==> src/rtl/stage_mem.sv <==
// MIPS MEM stage: drives a request/ack data bus for loads and stores, formats
// load data (byte/half/word, sign/zero extend), passes ALU results through for
// non-memory ops, and stalls the front of the pipe while an access is in flight.
module stage_mem #(
    parameter int TIMEOUT_CYCLES = 16,
    parameter bit BIG_ENDIAN     = 1'b1
) (
    input  logic        clock,
    input  logic        reset,
    input  logic [3:0]  ex_memory_operation,
    input  logic [31:0] ex_memory_address,
    input  logic [31:0] ex_memory_store_data,
    input  logic        ex_register_write_enable,
    input  logic [4:0]  ex_register_write_address,
    input  logic [31:0] ex_register_write_data,
    output logic        mem_register_write_enable,
    output logic [4:0]  mem_register_write_address,
    output logic [31:0] mem_register_write_data,
    output logic        stall_request,
    output logic        bus_request,
    output logic        bus_write,
    output logic [31:0] bus_address,
    output logic [3:0]  bus_byte_select,
    output logic [31:0] bus_write_data,
    input  logic        bus_ack,
    input  logic [31:0] bus_read_data,
    output logic        address_error,
    output logic        bus_error
);
    localparam int CW = $clog2(TIMEOUT_CYCLES + 1);

    localparam logic [3:0] OP_LB  = 4'd1;
    localparam logic [3:0] OP_LBU = 4'd2;
    localparam logic [3:0] OP_LH  = 4'd3;
    localparam logic [3:0] OP_LHU = 4'd4;
    localparam logic [3:0] OP_LW  = 4'd5;
    localparam logic [3:0] OP_SB  = 4'd6;
    localparam logic [3:0] OP_SH  = 4'd7;
    localparam logic [3:0] OP_SW  = 4'd8;

    typedef enum logic [1:0] {IDLE, ACCESS, DONE} state_t;

    state_t      state, state_next;
    logic        is_load, is_store, is_mem, misaligned, start;
    logic [1:0]  byte_lane;
    logic        half_lane;
    logic [3:0]  sel_next;
    logic [31:0] wdata_next;
    logic [CW-1:0] count;
    logic [31:0] read_word;
    logic        aborted;
    logic [3:0]  op_q;
    logic [1:0]  addr_lo_q;
    logic [1:0]  rd_byte_lane;
    logic        rd_half_lane;
    logic [7:0]  rd_byte;
    logic [15:0] rd_half;
    logic [31:0] load_value;

    // Lane 3 is bits 31:24; big-endian maps offset 0 onto the top lane.
    assign byte_lane    = BIG_ENDIAN ? ~ex_memory_address[1:0] : ex_memory_address[1:0];
    assign half_lane    = BIG_ENDIAN ? ~ex_memory_address[1] : ex_memory_address[1];
    assign rd_byte_lane = BIG_ENDIAN ? ~addr_lo_q : addr_lo_q;
    assign rd_half_lane = BIG_ENDIAN ? ~addr_lo_q[1] : addr_lo_q[1];

    // Decode the incoming op: class, alignment, lane enables and replicated store data.
    always_comb begin
        is_load    = (ex_memory_operation >= OP_LB) && (ex_memory_operation <= OP_LW);
        is_store   = (ex_memory_operation >= OP_SB) && (ex_memory_operation <= OP_SW);
        misaligned = 1'b0;
        sel_next   = 4'b1111;
        wdata_next = ex_memory_store_data;
        case (ex_memory_operation)
            OP_LB, OP_LBU, OP_SB: begin
                sel_next   = 4'b0001 << byte_lane;
                wdata_next = {4{ex_memory_store_data[7:0]}};
            end
            OP_LH, OP_LHU, OP_SH: begin
                misaligned = ex_memory_address[0];
                sel_next   = half_lane ? 4'b1100 : 4'b0011;
                wdata_next = {2{ex_memory_store_data[15:0]}};
            end
            OP_LW, OP_SW: misaligned = |ex_memory_address[1:0];
            default: ;
        endcase
        is_mem = is_load || is_store;
    end

    assign start = (state == IDLE) && is_mem && !misaligned;

    // Extract and extend the captured word for the latched load type.
    always_comb begin
        case (rd_byte_lane)
            2'd0:    rd_byte = read_word[7:0];
            2'd1:    rd_byte = read_word[15:8];
            2'd2:    rd_byte = read_word[23:16];
            default: rd_byte = read_word[31:24];
        endcase
        rd_half = rd_half_lane ? read_word[31:16] : read_word[15:0];
        case (op_q)
            OP_LB:   load_value = {{24{rd_byte[7]}}, rd_byte};
            OP_LBU:  load_value = {24'd0, rd_byte};
            OP_LH:   load_value = {{16{rd_half[15]}}, rd_half};
            OP_LHU:  load_value = {16'd0, rd_half};
            default: load_value = read_word;
        endcase
    end

    // State register.
    always_ff @(posedge clock or negedge reset) begin
        if (!reset) state <= IDLE;
        else        state <= state_next;
    end

    // Next state and combinational pipeline outputs.
    always_comb begin
        state_next                 = state;
        stall_request              = 1'b0;
        address_error              = 1'b0;
        mem_register_write_enable  = 1'b0;
        mem_register_write_address = ex_register_write_address;
        mem_register_write_data    = ex_register_write_data;
        case (state)
            IDLE: begin
                if (is_mem && misaligned) begin
                    address_error = 1'b1;
                end else if (is_mem) begin
                    stall_request = 1'b1;
                    state_next    = ACCESS;
                end else begin
                    mem_register_write_enable = ex_register_write_enable;
                end
            end
            ACCESS: begin
                stall_request = 1'b1;
                if (bus_ack || (count == CW'(TIMEOUT_CYCLES - 1))) state_next = DONE;
            end
            DONE: begin
                state_next = IDLE;
                if (op_q >= OP_LB && op_q <= OP_LW) begin
                    mem_register_write_enable = ex_register_write_enable && !aborted;
                    mem_register_write_data   = load_value;
                end
            end
            default: state_next = IDLE;
        endcase
        if (!reset) begin
            state_next                 = IDLE;
            stall_request              = 1'b0;
            address_error              = 1'b0;
            mem_register_write_enable  = 1'b0;
            mem_register_write_address = 5'd0;
            mem_register_write_data    = 32'd0;
        end
    end

    // Bus registers, timeout counter, read capture and abort tracking.
    always_ff @(posedge clock or negedge reset) begin
        if (!reset) begin
            bus_request     <= 1'b0;
            bus_write       <= 1'b0;
            bus_address     <= 32'd0;
            bus_byte_select <= 4'd0;
            bus_write_data  <= 32'd0;
            bus_error       <= 1'b0;
            count           <= '0;
            read_word       <= 32'd0;
            aborted         <= 1'b0;
            op_q            <= 4'd0;
            addr_lo_q       <= 2'd0;
        end else begin
            bus_error <= 1'b0;
            if (start) begin
                bus_request     <= 1'b1;
                bus_write       <= is_store;
                bus_address     <= {ex_memory_address[31:2], 2'b00};
                bus_byte_select <= sel_next;
                bus_write_data  <= wdata_next;
                count           <= '0;
                aborted         <= 1'b0;
                op_q            <= ex_memory_operation;
                addr_lo_q       <= ex_memory_address[1:0];
            end else if (state == ACCESS) begin
                if (bus_ack) begin
                    bus_request <= 1'b0;
                    read_word   <= bus_read_data;
                end else if (count == CW'(TIMEOUT_CYCLES - 1)) begin
                    bus_request <= 1'b0;
                    bus_error   <= 1'b1;
                    aborted     <= 1'b1;
                end else begin
                    count <= count + CW'(1);
                end
            end
        end
    end
endmodule
==> config.mk <==
export PLATFORM = ihp-sg13g2
export DESIGN_NAME = stage_mem
export DESIGN_NICKNAME = d
export VERILOG_FILES = /design/src/rtl/stage_mem.sv
export SDC_FILE = /design/constraint.sdc
export NUM_CORES = 1
export LEC_CHECK = 0
export BUFFER_PORTS_ARGS = -buffer_cell sg13g2_buf_2
export CORE_UTILIZATION = 31
export CTS_CLUSTER_DIAMETER = 120
export DETAILED_ROUTE_END_ITERATION = 12
export MAX_ROUTING_LAYER = Metal4
export SYNTH_ARGS = -nofsm -noshare
export SYNTH_HDL_FRONTEND = slang
export SYNTH_SLANG_ARGS = --single-unit
==> constraint.sdc <==
create_clock -name clock -period 1.9 [get_ports clock]
set_input_delay 0.285 -clock clock [delete_from_list [all_inputs] [get_ports clock]]
set_output_delay 0.285 -clock clock [all_outputs]
set_load 0.02 [all_outputs]
## After elaboration in Yosys (flattened, before gate mapping)

Cells that the tools add are included.

- Reduce and logical (&&, ||, !) cells: 25
- Shift operators: 1
- Bitwise operators: 3
- Multiplexer cells: 44
- Div/mod/pow operators: 0
- $lt $le $gt $ge: 6
- Equal/unequal tests: 22
- $mul: 0
- $add $sub $neg: 1

Operators with widths:

| kind | number |
|---|---|
| case mux 32 bit (4 select lines) | 1 |
| two-way mux 32 bit | 3 |
| case mux 32 bit (2 select lines) | 1 |
| two-way mux 5 bit | 5 |
| case mux 8 bit (3 select lines) | 1 |
| two-way mux 1 bit | 22 |
| equality test 4 x 3 -> 1 bit, second input constant | 5 |
| equality test 4 x 2 -> 1 bit, second input constant | 4 |
| two-way mux 16 bit | 1 |
| AND reduction 3 bit | 4 |
| != test 3 bit, second input constant | 3 |
| equality test 4 x 1 -> 1 bit, second input constant | 2 |
| greater-or-equal comparator 4 x 1 -> 1 bit, second input constant | 2 |
| <= comparator 4 x 3 -> 1 bit, second input constant | 2 |
| two-way mux 2 bit | 4 |
| case mux 4 bit (2 select lines) | 1 |
| logical AND 1 bit | 7 |
| case mux 1 bit (2 select lines) | 3 |
| OR reduction 3 bit | 2 |
| adder 5 x 1 -> 5 bit, second input constant | 1 |
| equality test 5 x 4 -> 1 bit, second input constant | 1 |
| equality test 2 x 1 -> 1 bit, second input constant | 2 |
| equality test 2 bit, second input constant | 2 |
| equality test 4 bit, second input constant | 1 |
| 16 further kinds | 22 |

- Memories: 0
- Bits in registers: 115
- Word-level logic and storage cells: 114
- Output and inout port bits: 111
- RAM bits: 0
- Latch bits: 0
- Bits of input ports: 141
- Bits in read-only memories: 0

## Longest topological paths before layout

Gate-level depths: netlist of the first run.

- Depth after elaboration: 7
- Depth in mapped cells: 9
- Depth with buffers taken out: 5

## Worst setup path after synthesis of the first run

OpenSTA, ideal clock, no wires.

- Path kind: input to register
- Start point: input port ex_memory_address[0]
- End point: register bus_write_data[10]
- Path buffers: 2
- Cell stages on the path: 7
- Library setup time: 0.122 ns
- Data arrival time: 1.312 ns
- Data required time: 1.778 ns
- Setup slack: 0.466 ns
- Cells stage by stage: buf_8 > nor2_1 > or4_1 > nand3_1 > nor4_2 > buf_8 > mux2_1

- Word-level cells in the longest chain between the ends: 4

RTL lines:

| element | RTL line | source |
|---|---|---|
| from (decl) | 11 | `input logic [31:0] ex_memory_address,` |
| OR reduction 2 bit | 83 | `OP_LW, OP_SW: misaligned = \|ex_memory_address[1:0];` |
| case mux 1 bit (2 select lines) (*) | 73 | `case (ex_memory_operation)` |
| zero test 1 bit (*) | 89 | `assign start = (state == IDLE) && is_mem && !misaligned;` |
| logical AND 1 bit (*) | 89 |  |
| to (signal assigned) | 178 | `bus_write_data <= wdata_next;` |
| to (decl) | 24 | `output logic [31:0] bus_write_data,` |

Mark *: on every way between the ends. The rest lies on a longest branch, timed or not.
A chain may end at the register's enable or synchronous reset.

## Worst setup path in the final report of the first run

- Start point: register addr_lo_q[1]
- End point: output port mem_register_write_data[18]

- Word-level cells in the longest chain between the ends: 7
- Elaborated cells between the ends (all ways): 10
- Those cells by class: 2 x eq/ne; 6 x mux; 1 x bitwise; 1 x reduce/logical

RTL lines:

| element | RTL line | source |
|---|---|---|
| from (decl) | 53 | `logic [1:0] addr_lo_q;` |
| from (signal assigned) | 182 | `addr_lo_q <= ex_memory_address[1:0];` |
| inverter 2 bit | 63 | `assign rd_byte_lane = BIG_ENDIAN ? ~addr_lo_q : addr_lo_q;` |
| equality test 2 bit, or another cell as far along | 93 | `case (rd_byte_lane)` |
| case mux 8 bit (3 select lines) | 93 |  |
| case mux 32 bit (4 select lines) (*) | 100 | `case (op_q)` |
| two-way mux 32 bit (*) | 140 | `if (op_q >= OP_LB && op_q <= OP_LW) begin` |
| two-way mux 32 bit (*) | 123 | `case (state)` |
| two-way mux 32 bit (*) | 147 | `if (!reset) begin` |
| to (decl) | 18 | `output logic [31:0] mem_register_write_data,` |

Marks and branches as above.

==> impl_metrics.env, run 1 <==
export IMPL_critPathLaunch="addr_lo_q[1]$_DFFE_PN0P_"
export IMPL_drv_cap=0
export IMPL_drv_slew=0
export IMPL_setup_viol=0
export IMPL_endpoint_kind="output pin"
export IMPL_cts_root_buffer="buf_8"
export IMPL_place_inst=863
export IMPL_final_layout_size_suffix_gt1_share_pct=36.1
export IMPL_grt_pass1_vias=5905
export IMPL_taps=0
export IMPL_timing_rr_end="read_word[5]$_DFFE_PN0P_"
export IMPL_cts_buffer_depth=3
export IMPL_pre_cts_ws_ns=0.237
export IMPL_syn_mean_instance_area_sq_um=18.8
export IMPL_wl_per_cell_microns=30.4
export IMPL_crit_required_ns=1.62
export IMPL_final_common_cell="buf_2"
export IMPL_drtIter0Drc=206
export IMPL_tightest_slew_ns=0.409
export IMPL_wl_metal3_microns=14000
export IMPL_syn_inst=591
export IMPL_vias=5389
export IMPL_arrival_ns=1.53
export IMPL_min_period_ns=1.81
export IMPL_max_freq_mhz=551
export IMPL_drt_antenna_violating_nets=0
export IMPL_endpoint="mem_register_write_data[18]"
export IMPL_status="complete, but fails checks"
export IMPL_final_cell_area_sq_um=15000
export IMPL_gp_congestion=0.749
export IMPL_critPathKind="register to output pin"
export IMPL_powerDensity_nw_per_um2=664
export IMPL_hold_path_class="primary input to register"
export IMPL_fin_worst_skew_ns=0.00707
export IMPL_yosys_top_cells_area="dfrbpq_1 51%, mux2_1 17%, nand2_1 4.7%"
export IMPL_finalHoldViolCount=0
export IMPL_synth_top_area_cell="dfrbpq_1"
export IMPL_cts_buffers=49
export IMPL_clk_pin_slew_ns=0.02
export IMPL_grt_max_degree=17
export IMPL_start_util_pct=31.8
export IMPL_synth_comb_area_leader="multiplexers"
export IMPL_htree_levels=5
export IMPL_yosysSeqAreaShare_pct=50.7
export IMPL_via_per_inst=5.78
export IMPL_r2r_start="state[0]$_DFFE_PN0P_"
export IMPL_insertion_delay_ns=0.37
export IMPL_core_sq_um=34900
export IMPL_dpl_instance_area_sq_um=13300
export IMPL_syn_area_sq_um=11100
export IMPL_die_area_sq_um=50300
export IMPL_diodes=0
export IMPL_yosysUniqueCellTypes=35
export IMPL_portBuffers=249
export IMPL_fin_nets=1063
export IMPL_synth_top_area_share_pct=50.7
export IMPL_drv_fanout=1
export IMPL_gr_total_overflow=0
export IMPL_violations="max-fanout violations"
export IMPL_setup_ws_ns=0.0850
export IMPL_ios=252
export IMPL_synth_simple_gate_area_share_pct=12.4
export IMPL_cts_num_sinks=115
export IMPL_slew_headroom_pct=83.7
export IMPL_synth_compound_area_share_pct=10.6
export IMPL_drc=0
export IMPL_num_rows=49
export IMPL_grt_pass1_wl_microns=41600
export IMPL_yosys_register_bits=115
export IMPL_wl_metal2_microns=13900
export IMPL_startpoint_type="register"
export IMPL_ir_drop_uv=4970
export IMPL_die_w_microns=224
export IMPL_wl_metal4_microns=508
export IMPL_rsz0062_at_grt="true"
export IMPL_reg2reg_depth=5
export IMPL_p_leak_nw=1360
export IMPL_wirelength_microns=28400
export IMPL_cts_tree="done"
export IMPL_synthXorXnorAreaFrac_pct=0.654
export IMPL_final_cell_mix="262 x buf_2, 108 x dfrbpq_1, 107 x mux2_1"
export IMPL_path_max_fanout=8
export IMPL_drtPass1Iterations=4
export IMPL_final_instance_count_excl_fill=933
export IMPL_dpl_hpwl_microns=23100
export IMPL_die_height_microns=224
export IMPL_muxShareOfSynthArea_pct=18.4
export IMPL_ys_warn_count=1
export IMPL_fin_crit_sh_pct=95.5
export IMPL_area_growth_pct=35.1
export IMPL_grtUsageTotal_pct=10.1
export IMPL_r2r_slack_ns=0.59
export IMPL_antenna_found_initial=0
layer usage:
layer / vias up / GRT usage [%] / part of all wire, %
Metal1: 2827 / - / -
Metal2: 2464 / 16.5 / 49
Metal3: 98 / 13.0 / 49
Metal4: 0 / 0 / 1.8
Metal5: - / - / 0
critical path, cell delays in order, from the launching register on:
cell and delay [ns]:
dfrbpq_2 0.25, mux4_1 0.26, or2_1 0.11, nand4_1 0.05, and2_2 0.16, buf_1 0.11, buf_1 0.07, a21oi_1 0.06
buf_2 0.11
state kept, by name (all words and copies together), names as in the netlist:
| signal | count |
|---|---|
| bus_request | 1 |
| state | 2 |
| bus_write | 1 |
| op_q | 4 |
| bus_address | 30 |
| aborted | 1 |
| addr_lo_q | 2 |
| read_word | 32 |
| bus_write_data | 32 |
| bus_error | 1 |
| bus_byte_select | 4 |
| count | 5 |
layout make-up:
type	count	area (sq um)
Multi-Input combinational cell	397	4680
Clock inverter	13	70.8
Sequential cell	115	5650
Fill cell	2092	19900
Tie cell	2	14.5
Timing Repair Buffer	333	2950
Clock buffer	49	1500
Inverter	24	134
synth_stat cells, drive strengths merged:
cell    instances
or3             1
a21oi          41
nor3            8
nand4           4
a21o            3
nand3          12
inv            24
xnor2           1
a22oi          14
nor2           13
mux2          110
o21ai          55
nor4            4
xor2            4
dfrbpq        115
or2            12
or4             2
nand2b          8
nand2          72
nand3b          4
nor2b           4
and4            3
and3            4
mux4            1
buf            54
a221oi          8
and2            9
tielo           1
worst min path at each step:
| stage | from | depth (start not counted) | to | slack [ns] |
|---|---|---|---|---|
| floorplan | count[3]$_DFFE_PN0P_ | 2 | count[3]$_DFFE_PN0P_ | 0.27 |
| global placement | count[3]$_DFFE_PN0P_ | 2 | count[3]$_DFFE_PN0P_ | 0.29 |
| detailed placement | count[3]$_DFFE_PN0P_ | 2 | count[3]$_DFFE_PN0P_ | 0.29 |
| CTS | ex_memory_address[2] | 2 | bus_address[2]$_DFFE_PN0P_ | 0.09 |
| global route | ex_memory_address[2] | 2 | bus_address[2]$_DFFE_PN0P_ | 0.07 |
| finish | ex_memory_address[29] | 2 | bus_address[29]$_DFFE_PN0P_ | 0.11 |
logic make-up after synthesis:
logic type	after synthesis
AOI/OAI and AO/OA	121
muxes	111
DFF	115
other	1
xor gates and xnor gates	5
buffers and inverters	78
and+or+nand+nor	160
stage by stage:
stage | hold WS, ns | utilization, % | TNS [ns] | total power, W
2_1_floorplan | 0.273 | - | 0 | 0.00567
4_1_cts | 0.0893 | 42.7 | 0 | 0.0100
5_1_grt | 0.0704 | 42.9 | -0.0287 | 0.0104
3_3_place_gp | 0.289 | 38.1 | 0 | 0.00644
6_report | 0.112 | 42.9 | 0 | 0.00996
3_5_place_dp | 0.288 | 38.1 | 0 | 0.00646
where the power goes:
part / switching, W / internal [W] / total (W)
clock network: 0.000976 / 0.00251 / 0.00349
logic: 0.000987 / 0.000972 / 0.00196
registers: 0.000336 / 0.00418 / 0.00452
total: 0.00230 / 0.00766 / 0.00996
what timing repair did:
action / 4_1_cts / 5_1_grt
setup endpoints to repair: 27 / 32
resized for setup: 9 / 19
setup buffers: 1 / 7
hold buffers: 0 / 0
pin swaps: 4 / 5
No activity file was read; power rests on OpenSTA's default activity.
==> run 2: changes to the inputs <==
==> constraint.sdc (replaced) <==
create_clock -name clock -period 1.9 [get_ports clock]
set_input_delay 0.19 -clock clock [delete_from_list [all_inputs] [get_ports clock]]
set_output_delay 0.19 -clock clock [all_outputs]
set_load 0.02 [all_outputs]
==> impl_metrics.env, run 2 (synthesis gave the netlist of run 1 again) <==
export IMPL_cts_buffer_depth=3
export IMPL_start_util_pct=31.8
export IMPL_fin_nets=1116
export IMPL_wl_per_cell_microns=30.7
export IMPL_wl_metal2_microns=15400
export IMPL_status="complete, but fails checks"
export IMPL_cts_root_buffer="buf_8"
export IMPL_r2r_slack_ns=0.65
export IMPL_endpoint_kind="output pin"
export IMPL_drv_slew=0
export IMPL_die_area_sq_um=50300
export IMPL_die_w_microns=224
export IMPL_htree_levels=5
export IMPL_insertion_delay_ns=0.37
export IMPL_grtUsageTotal_pct=10.6
export IMPL_portBuffers=249
export IMPL_fin_crit_sh_pct=93.0
export IMPL_crit_required_ns=1.71
export IMPL_cts_buffers=49
export IMPL_post_layout_total_power_w=0.0101
export IMPL_die_height_microns=224
export IMPL_place_inst=865
export IMPL_cts_num_sinks=115
export IMPL_drc=0
export IMPL_ios=252
export IMPL_drt_antenna_violating_nets=0
export IMPL_dpl_hpwl_microns=23400
export IMPL_p_leak_nw=1330
export IMPL_num_rows=49
export IMPL_final_cell_area_sq_um=15900
export IMPL_reg_largest_list="bus_write_data (32), read_word (32), bus_address (30)"
export IMPL_via_per_inst=5.65
export IMPL_drv_fanout=1
export IMPL_slew_headroom_pct=82.2
export IMPL_ir_drop_uv=6510
export IMPL_arrival_ns=1.58
export IMPL_min_period_ns=1.77
export IMPL_fin_worst_skew_ns=0.0189
export IMPL_core_sq_um=34900
export IMPL_final_cell_mix="270 x buf_2, 112 x dfrbpq_1, 107 x mux2_1"
export IMPL_vias=5572
export IMPL_taps=0
export IMPL_critPathKind="register to output pin"
export IMPL_hold_ws_ns=0.0272
export IMPL_grt_pass1_vias=6027
export IMPL_setup_ws_ns=0.134
export IMPL_rsz0062_at_grt="true"
export IMPL_cts_tree="done"
export IMPL_startpoint_type="register"
export IMPL_clk_pin_slew_ns=0.02
export IMPL_setup_viol=0
export IMPL_gp_congestion=0.748
export IMPL_drv_cap=0
export IMPL_grt_pass1_wl_microns=43200
export IMPL_n_fill_cell=2031
export IMPL_diodes=0
export IMPL_wl_metal4_microns=396
export IMPL_wl_metal3_microns=14500
export IMPL_hold_path_class="primary input to register"
export IMPL_final_common_cell="buf_2"
export IMPL_violations="max-fanout violations"
export IMPL_max_freq_mhz=566
export IMPL_drtIter0Drc=292
export IMPL_tightest_slew_ns=0.446
export IMPL_antenna_found_initial=0
export IMPL_dpl_instance_area_sq_um=13300
export IMPL_final_instance_count_excl_fill=986
export IMPL_wirelength_microns=30300
export IMPL_pre_cts_ws_ns=0.296
export IMPL_finalHoldViolCount=0
export IMPL_path_max_fanout=7
export IMPL_grt_max_degree=17
export IMPL_area_growth_pct=43.0
export IMPL_drtPass1Iterations=4
export IMPL_gr_total_overflow=0
export IMPL_powerDensity_nw_per_um2=634
export IMPL_final_layout_size_suffix_gt1_share_pct=34.3
## run 2: cell type report
class | count | area (sq um) | area share (%)
clock buffer | 49 | 1500 | 9.47
clock inverter | 13 | 70.8 | 0.445
inverter | 24 | 132 | 0.834
multi-input combinational | 397 | 4680 | 29.5
sequential | 115 | 5640 | 35.5
tie | 2 | 14.5 | 0.0914
timing repair buffer | 386 | 3840 | 24.2
## run 2: worst paths after layout
path,cells after the start,startpoint,endpoint
max in group asynchronous,5,reset,bus_address[24]$_DFFE_PN0P_
min in group asynchronous,2,reset,bus_write_data[13]$_DFFE_PN0P_
min reg2reg,2,bus_byte_select[2]$_DFFE_PN0P_,bus_byte_select[2]$_DFFE_PN0P_
max reg2reg,4,state[0]$_DFFE_PN0P_,read_word[26]$_DFFE_PN0P_
min,2,bus_read_data[31],read_word[31]$_DFFE_PN0P_
max,8,op_q[1]$_DFFE_PN0P_,mem_register_write_data[10]
## run 2: metal layers
layer	vias up	part of all wire (%)	GRT usage, %
Metal1	2933	-	-
Metal2	2572	51	17.5
Metal3	67	48	13.4
Metal4	0	1.3	0
Metal5	-	0	-
## run 2: what timing repair did
| action | 4_1_cts | 5_1_grt |
|---|---|---|
| endpoints found under the setup margin | 19 | 32 |
| hold buffers | 28 | 26 |
| resized for setup | 2 | 20 |
| endpoints found under the hold margin | 28 | 26 |
| setup buffers | 2 | 3 |
| pin swaps | 1 | 11 |
## run 2: critical path, cell delays in order (launching register included)
cell      delay, ns
dfrbpq_2       0.20
buf_8          0.09
buf_4          0.08
or2_1          0.10
o21ai_1        0.17
and2_2         0.21
a22oi_1        0.11
a21oi_1        0.11
buf_2          0.12
## run 2: power by group
part	internal, W	switching [W]	total, W
sequential	0.00417	0.000346	0.00452
combinational	0.00104	0.00102	0.00206
clock	0.00251	0.000976	0.00349
total	0.00772	0.00234	0.0101
## run 2: metrics by stage
step / TNS (ns) / util [%]
3_3_place_gp: 0 / 38.2
6_report: 0 / 45.5
2_1_floorplan: 0 / -
3_5_place_dp: 0 / 38.2
4_1_cts: 0 / 44.0
5_1_grt: -0.112 / 45.5
